[src/rtl/clk_div_ctrl.sv]
// Run-time clock divider: produces a divided clock and a per-period tick, and swaps in
// new divide factors only on period boundaries so the output never shows a runt pulse.
module clk_div_ctrl #(
    parameter int WIDTH          = 32,
    parameter int DEFAULT_FACTOR = 100,
    parameter int MIN_FACTOR     = 2
) (
    input  logic             clkIn,
    input  logic             reset,
    input  logic             enable,
    input  logic [WIDTH-1:0] cfgFactor,
    input  logic             cfgValid,
    output logic             cfgReady,
    output logic             cfgError,
    output logic [WIDTH-1:0] activeFactor,
    output logic             clkOut,
    output logic             tick,
    output logic             busy
);

    localparam logic [WIDTH-1:0] DEFAULT_F = WIDTH'(DEFAULT_FACTOR);
    localparam logic [WIDTH-1:0] MIN_F     = WIDTH'(MIN_FACTOR);

    typedef enum logic [1:0] {
        IDLE = 2'd0,
        RUN  = 2'd1,
        PEND = 2'd2
    } stateT;

    stateT            state;
    stateT            nextState;
    logic [WIDTH-1:0] counter;
    logic [WIDTH-1:0] pendFactor;
    logic             stopReq;

    logic             transfer;
    logic             badReq;
    logic             goodReq;
    logic             boundary;

    assign transfer = cfgValid && cfgReady;
    assign badReq   = transfer && (cfgFactor < MIN_F);
    assign goodReq  = transfer && !badReq;
    assign boundary = (state != IDLE) && (counter == activeFactor - WIDTH'(1));

    always_ff @(posedge clkIn) begin
        if (reset) begin
            state <= IDLE;
        end else begin
            state <= nextState;
        end
    end

    // A request landing on a stopping boundary still goes idle; the factor is applied there.
    always_comb begin
        nextState = state;
        case (state)
            IDLE: begin
                if (!transfer && enable) begin
                    nextState = RUN;
                end
            end
            RUN: begin
                if (boundary && stopReq) begin
                    nextState = IDLE;
                end else if (goodReq) begin
                    nextState = PEND;
                end
            end
            PEND: begin
                if (boundary) begin
                    nextState = stopReq ? IDLE : RUN;
                end
            end
            default: nextState = IDLE;
        endcase
    end

    always_ff @(posedge clkIn) begin
        if (reset) begin
            counter      <= '0;
            activeFactor <= DEFAULT_F;
            pendFactor   <= '0;
            cfgError     <= 1'b0;
            stopReq      <= 1'b0;
        end else begin
            cfgError <= badReq;
            stopReq  <= (nextState != IDLE) && !enable;

            if (state == IDLE || boundary) begin
                counter <= '0;
            end else begin
                counter <= counter + WIDTH'(1);
            end

            if (state == RUN && goodReq) begin
                pendFactor <= cfgFactor;
            end

            if (state == IDLE && goodReq) begin
                activeFactor <= cfgFactor;
            end else if (state == PEND && boundary) begin
                activeFactor <= pendFactor;
            end else if (state == RUN && goodReq && boundary && stopReq) begin
                activeFactor <= cfgFactor;
            end
        end
    end

    // The low phase is floor(F/2) cycles, so odd factors spend the extra cycle high.
    always_comb begin
        busy     = (state != IDLE);
        cfgReady = (state != PEND);
        clkOut   = busy && (counter >= (activeFactor >> 1));
        tick     = boundary;
    end

endmodule

[config.mk]
export PLATFORM = asap7
export DESIGN_NAME = clk_div_ctrl
export DESIGN_NICKNAME = d
export VERILOG_FILES = /design/src/rtl/clk_div_ctrl.sv
export SDC_FILE = /design/constraint.sdc
export NUM_CORES = 1
export LEC_CHECK = 0
export BUFFER_PORTS_ARGS = -buffer_cell BUFx4_ASAP7_75t_R
export CELL_PAD_IN_SITES_DETAIL_PLACEMENT = 0
export CELL_PAD_IN_SITES_GLOBAL_PLACEMENT = 1
export CORE_ASPECT_RATIO = 1.4
export CORE_MARGIN = 3
export CORE_UTILIZATION = 44
export CORNER = TC
export CTS_CLUSTER_DIAMETER = 20
export CTS_CLUSTER_SIZE = 14
export DETAILED_ROUTE_END_ITERATION = 12
export PLACE_DENSITY_LB_ADDON = 0.1
export SYNTH_ARGS = -nofsm -noshare
export SYNTH_HDL_FRONTEND = slang
export SYNTH_SLANG_ARGS = --single-unit
[constraint.sdc]
# times in ps, capacitances in fF
create_clock -name clkIn -period 456 [get_ports clkIn]
set_input_delay 68.4 -clock clkIn [delete_from_list [all_inputs] [get_ports clkIn]]
set_output_delay 68.4 -clock clkIn [all_outputs]
set_load 2 [all_outputs]
# Word level (Yosys, flattened, before mapping)
# Cells that the tools add are included.
dict set report totals {
  register_bits 100
  inputBits 36
  output_inout_bits 37
  elab_cells 45
}
dict set report op_classes {
  n_addsub 2
  order_cmp 2
  n_eq_ne 4
  mux 9
  reduce_logical 22
}
# operator count
set op_table {}
lappend op_table {{$mux W32} 3}
lappend op_table {{$add A32 B1 Y32 const B} 1}
lappend op_table {{$eq A32 B32 Y1} 1}
lappend op_table {{$ge A32 B31 Y1} 1}
lappend op_table {{$lt A32 B2 Y1 const B} 1}
lappend op_table {{$sub A32 B1 Y32 const B} 1}
lappend op_table {{$logic_and A1 B1 Y1} 13}
lappend op_table {{$mux W2} 4}
lappend op_table {{$pmux W2 S3} 1}
lappend op_table {{$reduce_bool A2 Y1} 2}
lappend op_table {{$logic_not A1 Y1} 3}
lappend op_table {{$reduce_bool A3 Y1} 1}
lappend op_table {{$eq A2 B1 Y1 const B} 1}
lappend op_table {{$eq A2 B2 Y1 const B} 1}
lappend op_table {{$logic_not A2 Y1} 1}
lappend op_table {{$ne A2 B2 Y1 const B} 1}
lappend op_table {{$reduce_or A2 Y1} 1}
lappend op_table {{$logic_or A1 B1 Y1} 1}
lappend op_table {{$mux W1} 1}

# Depth between registers and ports, before layout
# Gate-level depths: netlist of the first run.
dict set report depth {
  depth_word 11
  depth_mapped 14
  depth_no_buf 9
}

# Worst setup path after synthesis of the first run
# No wires, ideal clock.
dict set report synth_timing {
  kind {flip-flop to flip-flop}
  from {register activeFactor[1]}
  to {register activeFactor[10]}
  setup_ps 18.0
  arrival_time_ps 458.3
  required_time_ps 438.0
  slack_ps -20.3
  path_stages_with_launch 13
  n_path_buf 3
  synth_period_minus_slack_ps 476.3
  path_cell_list {DFFHQNx1 > AND4x2 > BUFx6f > AND4x1 > AND5x2 > XNOR2x1 > AND5x1 > AND5x2 > AND2x2 > BUFx4f > BUFx3 > OA211x2 > OA21x2}
}
dict set report synth_via {
  elab_chain_len 6
  elab_cells_between_ends 9
  cone_classes {add/sub: 1; eq/ne: 1; mux: 2; reduce/logical: 5}
}
# item line
set synth_lines {}
lappend synth_lines {{start, declared} 15} ;# output logic [WIDTH-1:0] activeFactor,
lappend synth_lines {{start signal, assigned} 101} ;# activeFactor <= cfgFactor;
lappend synth_lines {{start signal, assigned} 103} ;# activeFactor <= pendFactor;
lappend synth_lines {{start signal, assigned} 105} ;# activeFactor <= cfgFactor;
lappend synth_lines {{$sub A32 B1 Y32 (*)} 44} ;# assign boundary = (state != IDLE) && (counter == activeFactor - WIDTH'(1));
lappend synth_lines {{$eq A32 B32 Y1 (*)} 44}
lappend synth_lines {{$logic_and A1 B1 Y1 (*)} 44}
lappend synth_lines {{$logic_and A1 B1 Y1 (on tied branches)} {102, 104}}
lappend synth_lines {{$mux W32 or $logic_and A1 B1 Y1 (tied branches)} {102, 104}}
lappend synth_lines {{$mux W32 or $reduce_bool A3 Y1 (tied branches)} --}
# Every way passes the cells marked *; elsewhere a longest branch is shown, timed or not.
# A chain may end at the register's enable or synchronous reset.

# Final worst setup path of the first run
dict set report layout_timing {
  from {register activeFactor[2]}
  to {output tick}
}
dict set report layout_via {
  elab_chain_len 3
}
# item line
set layout_lines {}
lappend layout_lines {{$sub A32 B1 Y32} 44}
lappend layout_lines {{$eq A32 B32 Y1} 44}
lappend layout_lines {{$logic_and A1 B1 Y1} 44}
lappend layout_lines {{end, declared} 17} ;# output logic tick,
# No other way between the ends.

==> impl_metrics.env, run 1 <==
export IMPL_hold_path_class="primary input to flop"
export IMPL_hold_buffers=0
export IMPL_hold_viol_final=0
export IMPL_async_flop_share_pct=0
export IMPL_path_depth=10
export IMPL_vias=8611
export IMPL_die_x_um=19.3
export IMPL_drt_iter0_markers=192
export IMPL_die_h_um=24.6
export IMPL_gr_usage_m2_pct=14.8
export IMPL_insertion_delay_ps=71
export IMPL_cap_violations=0
export IMPL_p_comb_share_pct=33.2
export IMPL_ys_seq_area_share_pct=26.9
export IMPL_synthFlopType="DFFHQNx1"
export IMPL_final_min_clock_period_ps=520
export IMPL_antenna_left=0
export IMPL_ys_top_cells_by_area="DFFHQNx1, OA211x2, XNOR2x2"
export IMPL_cp_top_family="simple AND/OR/NAND/NOR gates"
export IMPL_post_route_period_util_pct=114
export IMPL_antenna_cells=0
export IMPL_cp_start_kind="flop"
export IMPL_reg2reg_slack_ps=-12
export IMPL_ios=73
export IMPL_drt_wl_total_um=2930
export IMPL_cp_required_ps=388
export IMPL_worst_slew_pin_slew_ps=135
export IMPL_slew_violations=0
export IMPL_path_clk_slew_ps=32
export IMPL_grt_use_m3_pct=15.2
export IMPL_avgViaCountPerCell=7.61
export IMPL_drive_gt1_share_pct=51.2
export IMPL_cp_end_kind="primary output"
export IMPL_setup_viol=28
export IMPL_initial_core_util_pct=45.3
export IMPL_critical_path_arrival_ps=452
export IMPL_htreeDepth=3
export IMPL_finClkSkew_ps=6.06
export IMPL_maxSlewHeadroom_pct=57.9
export IMPL_place_inst=1082
export IMPL_seq_area_um2=29.2
export IMPL_postSynthRegisterBits=100
export IMPL_cts_sinks=100
export IMPL_irDropWorstVdd_mv=1.95
export IMPL_outcome="complete, but fails checks"
export IMPL_critPathCapture="tick"
export IMPL_die_area_um2=474
export IMPL_reg2reg_from="activeFactor[2]"
export IMPL_route_detailed_drc=0
export IMPL_firstDrtPassIters=4
export IMPL_finalNonFillerCells=1132
export IMPL_crit_type="flop to primary output"
export IMPL_grtUsagem4_pct=2.65
export IMPL_critPathBufInv=2
export IMPL_switching_share_pct=31.8
export IMPL_wire_per_inst_um=2.59
export IMPL_synth_top_area_share_pct=26.9
export IMPL_synth_area_um2=109
export IMPL_numCtsBuffers=9
export IMPL_pwr_share_clk_pct=23.6
export IMPL_gr_max_usage_layer="M3"
export IMPL_crit_fanout=6
export IMPL_cts_buffer_depth=2
export IMPL_final_nets=1031
export IMPL_ys_types=43
export IMPL_n_fill_cell=1329
export IMPL_grt_usage_pct=7.09
export IMPL_critPathMaxStageDelay_ps=63
export IMPL_power_density_nw_per_um2=4940
export IMPL_first_global_vias=7807
export IMPL_fmax_mhz=1920
export IMPL_p_sw_uw=209
export IMPL_multi_input_area_um2=74.3
export IMPL_total_power_uw=655
export IMPL_r2r_cells=15
export IMPL_cts_tree="built"
export IMPL_yosys_top_cells_count="DFFHQNx1, NAND2x1, OA211x2, AND2x2, INVx1"
export IMPL_row_count=67
export IMPL_crit_path_start="activeFactor[2]"
export IMPL_gr_total_overflow=0
export IMPL_reg2reg_to="activeFactor[6]"
export IMPL_root_buffer="BUFx4"
export IMPL_p_seq_share_pct=43.2
export IMPL_setup_ws_ps=-64.4
export IMPL_hp_start="reset"
export IMPL_power_leakage_uw=0.137
export IMPL_avgSynthCellArea_um2=0.128
export IMPL_grt_start_max_net_pins=63
export IMPL_synth_fp_nets=884
export IMPL_rsz0062_at_grt="yes"
export IMPL_internal_power_uw=447
export IMPL_violations="negative setup slack"
export IMPL_synthCells=848
export IMPL_hpwl_um=2250
export IMPL_gp_congestion=0.569
export IMPL_core_area_um2=239
export IMPL_synth_top_area_cell="DFFHQNx1"
export IMPL_crit_slowest_cell="DFFHQNx1"
export IMPL_synth_most_common_cell="DFFHQNx1"
export IMPL_yosys_warnings=1
export IMPL_grt_pass1_wl_um=4290
export IMPL_syn_to_final_growth_pct=22.1
export IMPL_io_buffers=72
export IMPL_crit_chain="AND4x2 -> BUFx6f -> XNOR2x2 -> OR4x1 -> AOI211x1 -> AND5x1 -> AND3x1 -> AND3x1 -> AND2x2 -> BUFx6f"
timing repair:
action,4_1_cts,5_1_grt
setup buffers,13,11
endpoints found under the hold margin,0,0
pin swaps,13,44
setup endpoints to repair,31,54
gates resized for setup,14,39
gates cloned,5,7
cell usage in the layout (no fill, tap or decap), types with 3 or more instances in the layout:
cell      Yosys  final
AOI22x1       3      3
XOR2x2       36     36
BUFx6f        4     18
INVx1        56     54
OR4x1        15     15
NAND2x2       0      3
BUFx3         9    106
AND3x1       49     49
NOR3x1        4      4
NAND3x2       0      3
BUFx4         1     80
NAND2x1      67     64
AO211x2       1      4
NOR2x1       12     12
AOI21x1      14     14
OA21x2       41     41
AND5x1       16     13
OR2x2        14     14
OR3x1        21     21
AO21x1       24     24
MAJx2        12     12
DFFHQNx1    100    100
OAI21x1      13     13
OA211x2      61     61
XNOR2x2      41     41
AOI211x1     11     11
AND4x2        4      8
NAND3x1      31     28
OR5x1        11     11
AND4x1       36     33
BUFx12f       0      5
AND2x4        0     16
AO221x1       7      7
AND2x2       59     44
AO22x1        3      3
AND5x2        3      6
cell families (layout without fill, tap and decap cells):
kind of cell             Yosys count  count (layout)  share of synthesized area [%]
AO/OA/AOI/OAI                    187             190                           20.3
XOR/XNOR                          80              80                           11.9
adder cells (fa/ha/maj)           12              12                           1.45
buffers and inverters            127             271                           7.56
flip-flops                       100             100                           26.9
AND/OR/NAND/NOR                  342             345                           32.0
through the flow:
step	cell area, um^2	util (%)	hold WS, ps	worst slack (ps)	TNS, ps
final	133	55.4	20.1	-64.4	-286
after global routing	133	55.4	15.4	-78.9	-605
after CTS	128	53.6	17.7	-65.8	-99.2
after detailed placement	124	51.8	59.0	-6.78	-122
after global placement	124	51.8	58.0	-3.21	-52.2
after floorplan	109	-	54.8	-9.46	-183
how the worst min path moves through the flow:
stage                     endpoint  slack [ps]  depth (start not counted)
final                     state[0]          20                          2
after global routing      cfgError          15                          2
after CTS                 state[0]          18                          2
after detailed placement   stopReq          59                          2
after global placement     stopReq          58                          2
after floorplan            stopReq          55                          2
area by class of cell:
cell class	instances	share of cell area (%)
well taps	134	2.95
flip-flops and latches	100	22.0
multi-input cells	627	56.1
clock inverters	3	0.561
repair buffers	201	15.5
clock buffers	11	1.00
inverters	56	1.89
state kept, by name, indices dropped and copies added, names as in the netlist:
name and cells:
counter 32, state 2, activeFactor 32, stopReq 1, cfgError 1, pendFactor 32
layer usage:
metal	vias up	routed length, um	share of wire, %
M6	0	0	0
M1	3331	-	-
M5	0	59	2.0
M3	416	1550	53
M4	63	295	10
M2	4801	1030	35
M7	-	0	0
worst reg2reg max path, stage by stage (launching register included):
cell,delay [ps]
DFFHQNx1,63
AND4x2,50
BUFx3,25
BUFx3,16
AND5x2,32
BUFx3,21
BUFx6f,17
BUFx3,17
XOR2x2,25
OR4x1,33
OR4x1,38
OR5x1,51
BUFx6f,27
NAND2x2,20
OAI21x1,12
AO21x1,22
power by group through the flow:
stage                     Sequential, uW  Combinational [uW]  Clock, uW
after floorplan                      292                 148          0
after global placement               294                 201          0
after CTS                            283                 210        155
after detailed placement             294                 202          0
after global routing                 284                 226        163
final                                283                 218        154
No activity file was read; power rests on OpenSTA's default activity.
==> run 2: changes to the inputs <==
--- a/config.mk
+++ b/config.mk
@@ -17,3 +17,3 @@
 export DETAILED_ROUTE_END_ITERATION = 12
-export PLACE_DENSITY_LB_ADDON = 0.1
+export PLACE_DENSITY = 0.86
 export SYNTH_ARGS = -nofsm -noshare
==> constraint.sdc (replaced) <==
# times in ps, capacitances in fF
create_clock -name clkIn -period 456 [get_ports clkIn]
set_input_delay 91.2 -clock clkIn [delete_from_list [all_inputs] [get_ports clkIn]]
set_output_delay 91.2 -clock clkIn [all_outputs]
set_load 2 [all_outputs]
==> run 2 against run 1 <==
  * The run still ends with negative setup slack unresolved
  * Utilization down 0.24 points
  * Total power up 0.83%
  * Cell count up 1.9%
  * Sequential share of layout area up 0.097 points
  * Via count down 0.72%
  * Sequential power about the same
  * Combinational power about the same
  * Design area down 0.44%
  * Clock power up 4%
==> impl_metrics.env, run 2 (synthesis gave the netlist of run 1 again) <==
export IMPL_outcome="complete, but fails checks"
export IMPL_violations="negative setup slack"
export IMPL_holdPathEnd="state[0]"
export IMPL_htreeDepth=3
export IMPL_vias=8549
export IMPL_m4_length_um=291
export IMPL_ios=73
export IMPL_grt_pass1_wl_um=4160
export IMPL_drt_iter0_markers=175
export IMPL_reg2reg_slack_ps=-13
export IMPL_row_count=67
export IMPL_syn_to_final_growth_pct=21.6
export IMPL_r2r_cells=11
export IMPL_final_cell_mix="BUFx3, DFFHQNx1, BUFx4"
export IMPL_critPathBufInv=2
export IMPL_final_min_clock_period_ps=542
export IMPL_cp_top_family="simple AND/OR/NAND/NOR gates"
export IMPL_root_buffer="BUFx4"
export IMPL_p_sw_uw=207
export IMPL_route_detailed_drc=0
export IMPL_n_fill_cell=1251
export IMPL_gr_total_overflow=0
export IMPL_drt_wl_total_um=2780
export IMPL_fin_util_pct=55.1
export IMPL_reg2reg_from="activeFactor[3]"
export IMPL_setup_ws_ps=-85.5
export IMPL_hold_viol_final=0
export IMPL_avgViaCountPerCell=7.41
export IMPL_hold_depth=2
export IMPL_irDropWorstVdd_mv=2.01
export IMPL_top_layer="M5"
export IMPL_drive_gt1_share_pct=51.5
export IMPL_grt_start_max_net_pins=63
export IMPL_io_buffers=72
export IMPL_setup_viol=63
export IMPL_critPathMaxStageDelay_ps=66
export IMPL_rsz0062_at_grt="yes"
export IMPL_route_m3_wl_um=1480
export IMPL_p_seq_share_pct=42.9
export IMPL_cp_end_kind="primary output"
export IMPL_numCtsBuffers=9
export IMPL_die_area_um2=474
export IMPL_slew_violations=0
export IMPL_m2_length_um=932
export IMPL_insertion_delay_ps=71
export IMPL_worst_slew_pin_slew_ps=130
export IMPL_die_x_um=19.3
export IMPL_internal_power_uw=454
export IMPL_cts_buffer_depth=2
export IMPL_first_global_vias=7834
export IMPL_hp_start="reset"
export IMPL_crit_fanout=8
export IMPL_reg2reg_to="counter[6]"
export IMPL_grt_usage_pct=6.83
export IMPL_hpwl_um=2200
export IMPL_initial_core_util_pct=45.3
export IMPL_cp_start_kind="flop"
export IMPL_crit_chain="AND4x2 -> BUFx3 -> AND5x2 -> XNOR2x2 -> AND3x1 -> AND5x1 -> AND3x1 -> AND3x1 -> AND2x2 -> BUFx6f"
export IMPL_crit_type="flop to primary output"
export IMPL_finalNonFillerCells=1154
export IMPL_p_comb_share_pct=32.9
export IMPL_critical_path_arrival_ps=450
export IMPL_cts_sinks=100
export IMPL_switching_share_pct=31.3
export IMPL_cts_tree="built"
export IMPL_cp_required_ps=365
export IMPL_power_density_nw_per_um2=5010
export IMPL_crit_top_cell="AND3x1"
export IMPL_core_area_um2=239
export IMPL_wire_per_inst_um=2.41
export IMPL_hold_path_class="primary input to flop"
export IMPL_post_route_period_util_pct=119
export IMPL_maxSlewHeadroom_pct=59.3
export IMPL_power_leakage_uw=0.138
export IMPL_largestRegisters="activeFactor (32), counter (32), pendFactor (32)"
export IMPL_crit_slowest_cell="DFFHQNx1"
export IMPL_antenna_cells=0
export IMPL_place_inst=1115
export IMPL_cap_violations=0
export IMPL_die_h_um=24.6
export IMPL_pwr_share_clk_pct=24.2
export IMPL_finClkSkew_ps=5.85
export IMPL_firstDrtPassIters=4
export IMPL_gp_congestion=0.635
export IMPL_antenna_left=0
export IMPL_final_common_cell="BUFx3"
export IMPL_fmax_mhz=1850
export IMPL_final_nets=1051
export IMPL_path_clk_slew_ps=32
export IMPL_pre_cts_ws_ps=-13.4
-- run 2: worst max path at each step --
stage	startpoint	end	slack, ps	cells after the start
6_report	activeFactor[0]	tick	-86	10
4_1_cts	activeFactor[2]	tick	-84	10
3_5_place_dp	activeFactor[2]	tick	-13	10
2_1_floorplan	activeFactor[1]	activeFactor[22]	-9	12
5_1_grt	activeFactor[0]	tick	-97	10
3_3_place_gp	activeFactor[3]	tick	-10	10
-- run 2: worst register-to-register path, stage by stage, from the launching register on --
cell,delay (ps)
DFFHQNx1,63
BUFx3,23
AND4x2,47
AND4x2,46
AND4x1,42
BUFx3,23
XNOR2x2,33
OR5x1,41
OR3x1,38
OA211x2,56
BUFx6f,32
AND2x2,23
-- run 2: layout make-up --
| class | instances | area [um^2] | share of cell area, % |
|---|---|---|---|
| well taps | 134 | 3.91 | 2.96 |
| multi-input cells | 623 | 72.4 | 54.9 |
| clock buffers | 13 | 1.52 | 1.15 |
| flip-flops and latches | 100 | 29.2 | 22.1 |
| clock inverters | 3 | 0.321 | 0.243 |
| repair buffers | 225 | 22.2 | 16.8 |
| inverters | 56 | 2.51 | 1.90 |
-- run 2: repair_timing --
item	CTS	global route
hold buffers	0	0
setup buffers	9	7
pin swaps	15	12
cloned	4	4
endpoints found under the setup margin	44	60
resized for setup	15	19
hold endpoints to repair	0	0
-- run 2: power groups by stage --
| stage | logic, uW | clock network [uW] | registers, uW |
|---|---|---|---|
| finish | 217 | 160 | 283 |
| global route | 225 | 168 | 284 |
| CTS | 212 | 160 | 283 |
| detailed placement | 206 | 0 | 294 |
| global placement | 205 | 0 | 294 |
| floorplan | 148 | 0 | 292 |
-- run 2: stage by stage --
step	TNS [ps]	cell area [um^2]	hold slack, ps	power [uW]
detailed placement	-223	127	58.7	500
global placement	-128	127	57.9	499
CTS	-163	130	41.4	655
finish	-522	132	42.5	661
global route	-953	132	39.2	677
floorplan	-183	109	54.8	441
-- run 2: routing by layer --
metal	vias up	track usage, %
M2	4631	13.8
M3	474	15.1
M6	0	0
M4	78	2.15
M7	-	0
M5	0	1.72
M1	3366	-
==> run 3: changes to the inputs <==
CORE_MARGIN = 1   (was 3)
CORE_UTILIZATION = 52   (was 44)
PLACE_DENSITY = 0.95   (was 0.86)
clock period = 676 ps   (was 456 ps; I/O delays follow)
==> run 3 against run 2 <==
  * The run now ends clean
  * Sequential power down 31%
  * Worst hold slack better by 17 ps
  * Clock skew down 0.15 ps
  * Global-route usage up 3.5 points
  * Combinational power down 48%
  * Design area down 12%
  * Register-to-register slack better by 100 ps
  * Count of clock-buffer cells in the layout unchanged
  * Flip-flop and latch count unchanged
  * Critical path depth down 1
  * First-iteration DRC count up 21%
  * Largest cell class unchanged
==> impl_metrics.env, run 3 (synthesis gave the netlist of run 1 again) <==
export IMPL_outcome="completed"
export IMPL_antenna_left=0
export IMPL_reg2reg_slack_ps=87
export IMPL_grt_pass1_wl_um=3570
export IMPL_route_detailed_drc=0
export IMPL_final_min_clock_period_ps=648
export IMPL_hold_path_class="flop to flop"
export IMPL_setup_ws_ps=28.0
export IMPL_crit_top_cell="AND3x1"
export IMPL_finClkSkew_ps=5.70
export IMPL_worst_slew_pin_slew_ps=183
export IMPL_maxSlewHeadroom_pct=43.0
export IMPL_syn_to_final_growth_pct=6.94
export IMPL_numCtsBuffers=9
export IMPL_drt_iter0_markers=212
export IMPL_hold_buffers=0
export IMPL_fin_area_um2=116
export IMPL_grt_start_max_net_pins=63
export IMPL_place_inst=980
export IMPL_cp_required_ps=541
export IMPL_critPathMaxStageDelay_ps=81
export IMPL_postCtsSetupBuffers=0
export IMPL_cts_tree="built"
export IMPL_first_global_vias=7123
export IMPL_power_density_nw_per_um2=3580
export IMPL_hold_ws_ps=59.3
export IMPL_final_common_cell="DFFHQNx1"
export IMPL_die_h_um=19.1
export IMPL_route_m3_wl_um=1190
export IMPL_initial_core_util_pct=52.5
export IMPL_largestRegisters="activeFactor (32), counter (32), pendFactor (32)"
export IMPL_irDropWorstVdd_mv=1.43
export IMPL_crit_type="flop to primary output"
export IMPL_crit_fanout=22
export IMPL_die_area_um2=271
export IMPL_cp_end_kind="primary output"
export IMPL_m4_length_um=189
export IMPL_path_clk_slew_ps=31
export IMPL_htreeDepth=3
export IMPL_insertion_delay_ps=69
export IMPL_critical_path_arrival_ps=513
export IMPL_final_cell_mix="DFFHQNx1, BUFx4, NAND2x1"
export IMPL_cts_sinks=100
export IMPL_cp_top_family="simple AND/OR/NAND/NOR gates"
export IMPL_power_leakage_uw=0.108
export IMPL_final_nets=901
export IMPL_gp_congestion=0.603
export IMPL_slew_violations=0
export IMPL_setup_viol=0
export IMPL_drt_wl_total_um=2300
export IMPL_hpwl_um=1790
export IMPL_cap_violations=0
export IMPL_cts_resized=0
export IMPL_wire_per_inst_um=2.31
export IMPL_post_route_period_util_pct=95.9
export IMPL_die_x_um=14.2
export IMPL_n_fill_cell=1063
export IMPL_ios=73
export IMPL_core_area_um2=207
export IMPL_crit_slowest_cell="AND4x2"
export IMPL_grt_usage_pct=10.3
export IMPL_rsz0062_at_grt="no"
export IMPL_cp_start_kind="flop"
export IMPL_pre_cts_ws_ps=97.8
export IMPL_hold_viol_final=0
export IMPL_antenna_cells=0
export IMPL_vias=7874
export IMPL_fmax_mhz=1540
export IMPL_cts_buffer_depth=2
export IMPL_row_count=63
export IMPL_root_buffer="BUFx4"
export IMPL_firstDrtPassIters=4
export IMPL_avgViaCountPerCell=7.91
export IMPL_finalSetupTns_ps=0
export IMPL_m2_length_um=837
export IMPL_finalNonFillerCells=995
export IMPL_dpl_cell_area_um2=114
export IMPL_critPathBufInv=1
export IMPL_crit_chain="AND4x2 -> AND4x1 -> AND3x1 -> XNOR2x2 -> AND4x1 -> AND3x1 -> AND3x1 -> AND2x2 -> BUFx4"
export IMPL_io_buffers=72
export IMPL_drive_gt1_share_pct=42.3
export IMPL_gr_total_overflow=0
-- run 3: cell types whose count changed in the layout (fill, tap and decap cells not counted), sizes merged --
| cell | delta |
|---|---|
| BUF | -148 |
| AND4 | -1 |
| INV | -1 |
| OA211 | -1 |
-- run 3: per-stage QoR --
stage | util (%) | total power (uW)
2_1_floorplan | - | 296
6_report | 56.2 | 415
3_3_place_gp | 55.3 | 316
3_5_place_dp | 55.3 | 316
4_1_cts | 56.2 | 415
5_1_grt | 56.2 | 425
-- run 3: cell type report --
| class | instances | area [um^2] | share of cell area, % |
|---|---|---|---|
| flip-flops and latches | 100 | 29.2 | 25.1 |
| clock buffers | 13 | 1.66 | 1.43 |
| well taps | 126 | 3.67 | 3.17 |
| inverters | 56 | 2.45 | 2.11 |
| repair buffers | 77 | 7.79 | 6.71 |
| multi-input cells | 621 | 71.2 | 61.3 |
| clock inverters | 2 | 0.175 | 0.151 |
-- run 3: report_power, final --
group	internal, uW	switching, uW
clock network	47.1	58.9
registers	184	12.1
logic	58.1	54.9
total	289	126
-- run 3: worst reg2reg max path, stage by stage (launching register included) --
cell      delay (ps)
DFFHQNx1          79
AND4x2            81
AND4x1            76
AND4x1            50
XOR2x1            28
AND5x1            44
AND4x1            78
AOI211x1          28
BUFx3             54
AND2x2            44
OA21x2            24
-- run 3: path summary, 6_finish.rpt --
path                     end  cells after the start            start
min reg2reg          stopReq                      2          stopReq
max reg2reg  activeFactor[7]                     10  activeFactor[0]
min                  stopReq                      2          stopReq
max                     tick                      9  activeFactor[0]
-- run 3: routing by layer --
metal  global-route usage [%]  up-vias  share of wire (%)
M1                          -     3061                  -
M2                       22.6     4319                 36
M3                       21.9      431                 52
M4                       2.37       63                8.2
M5                       3.24        0                3.4
M6                          0        0                  0
M7                          0        -                  0
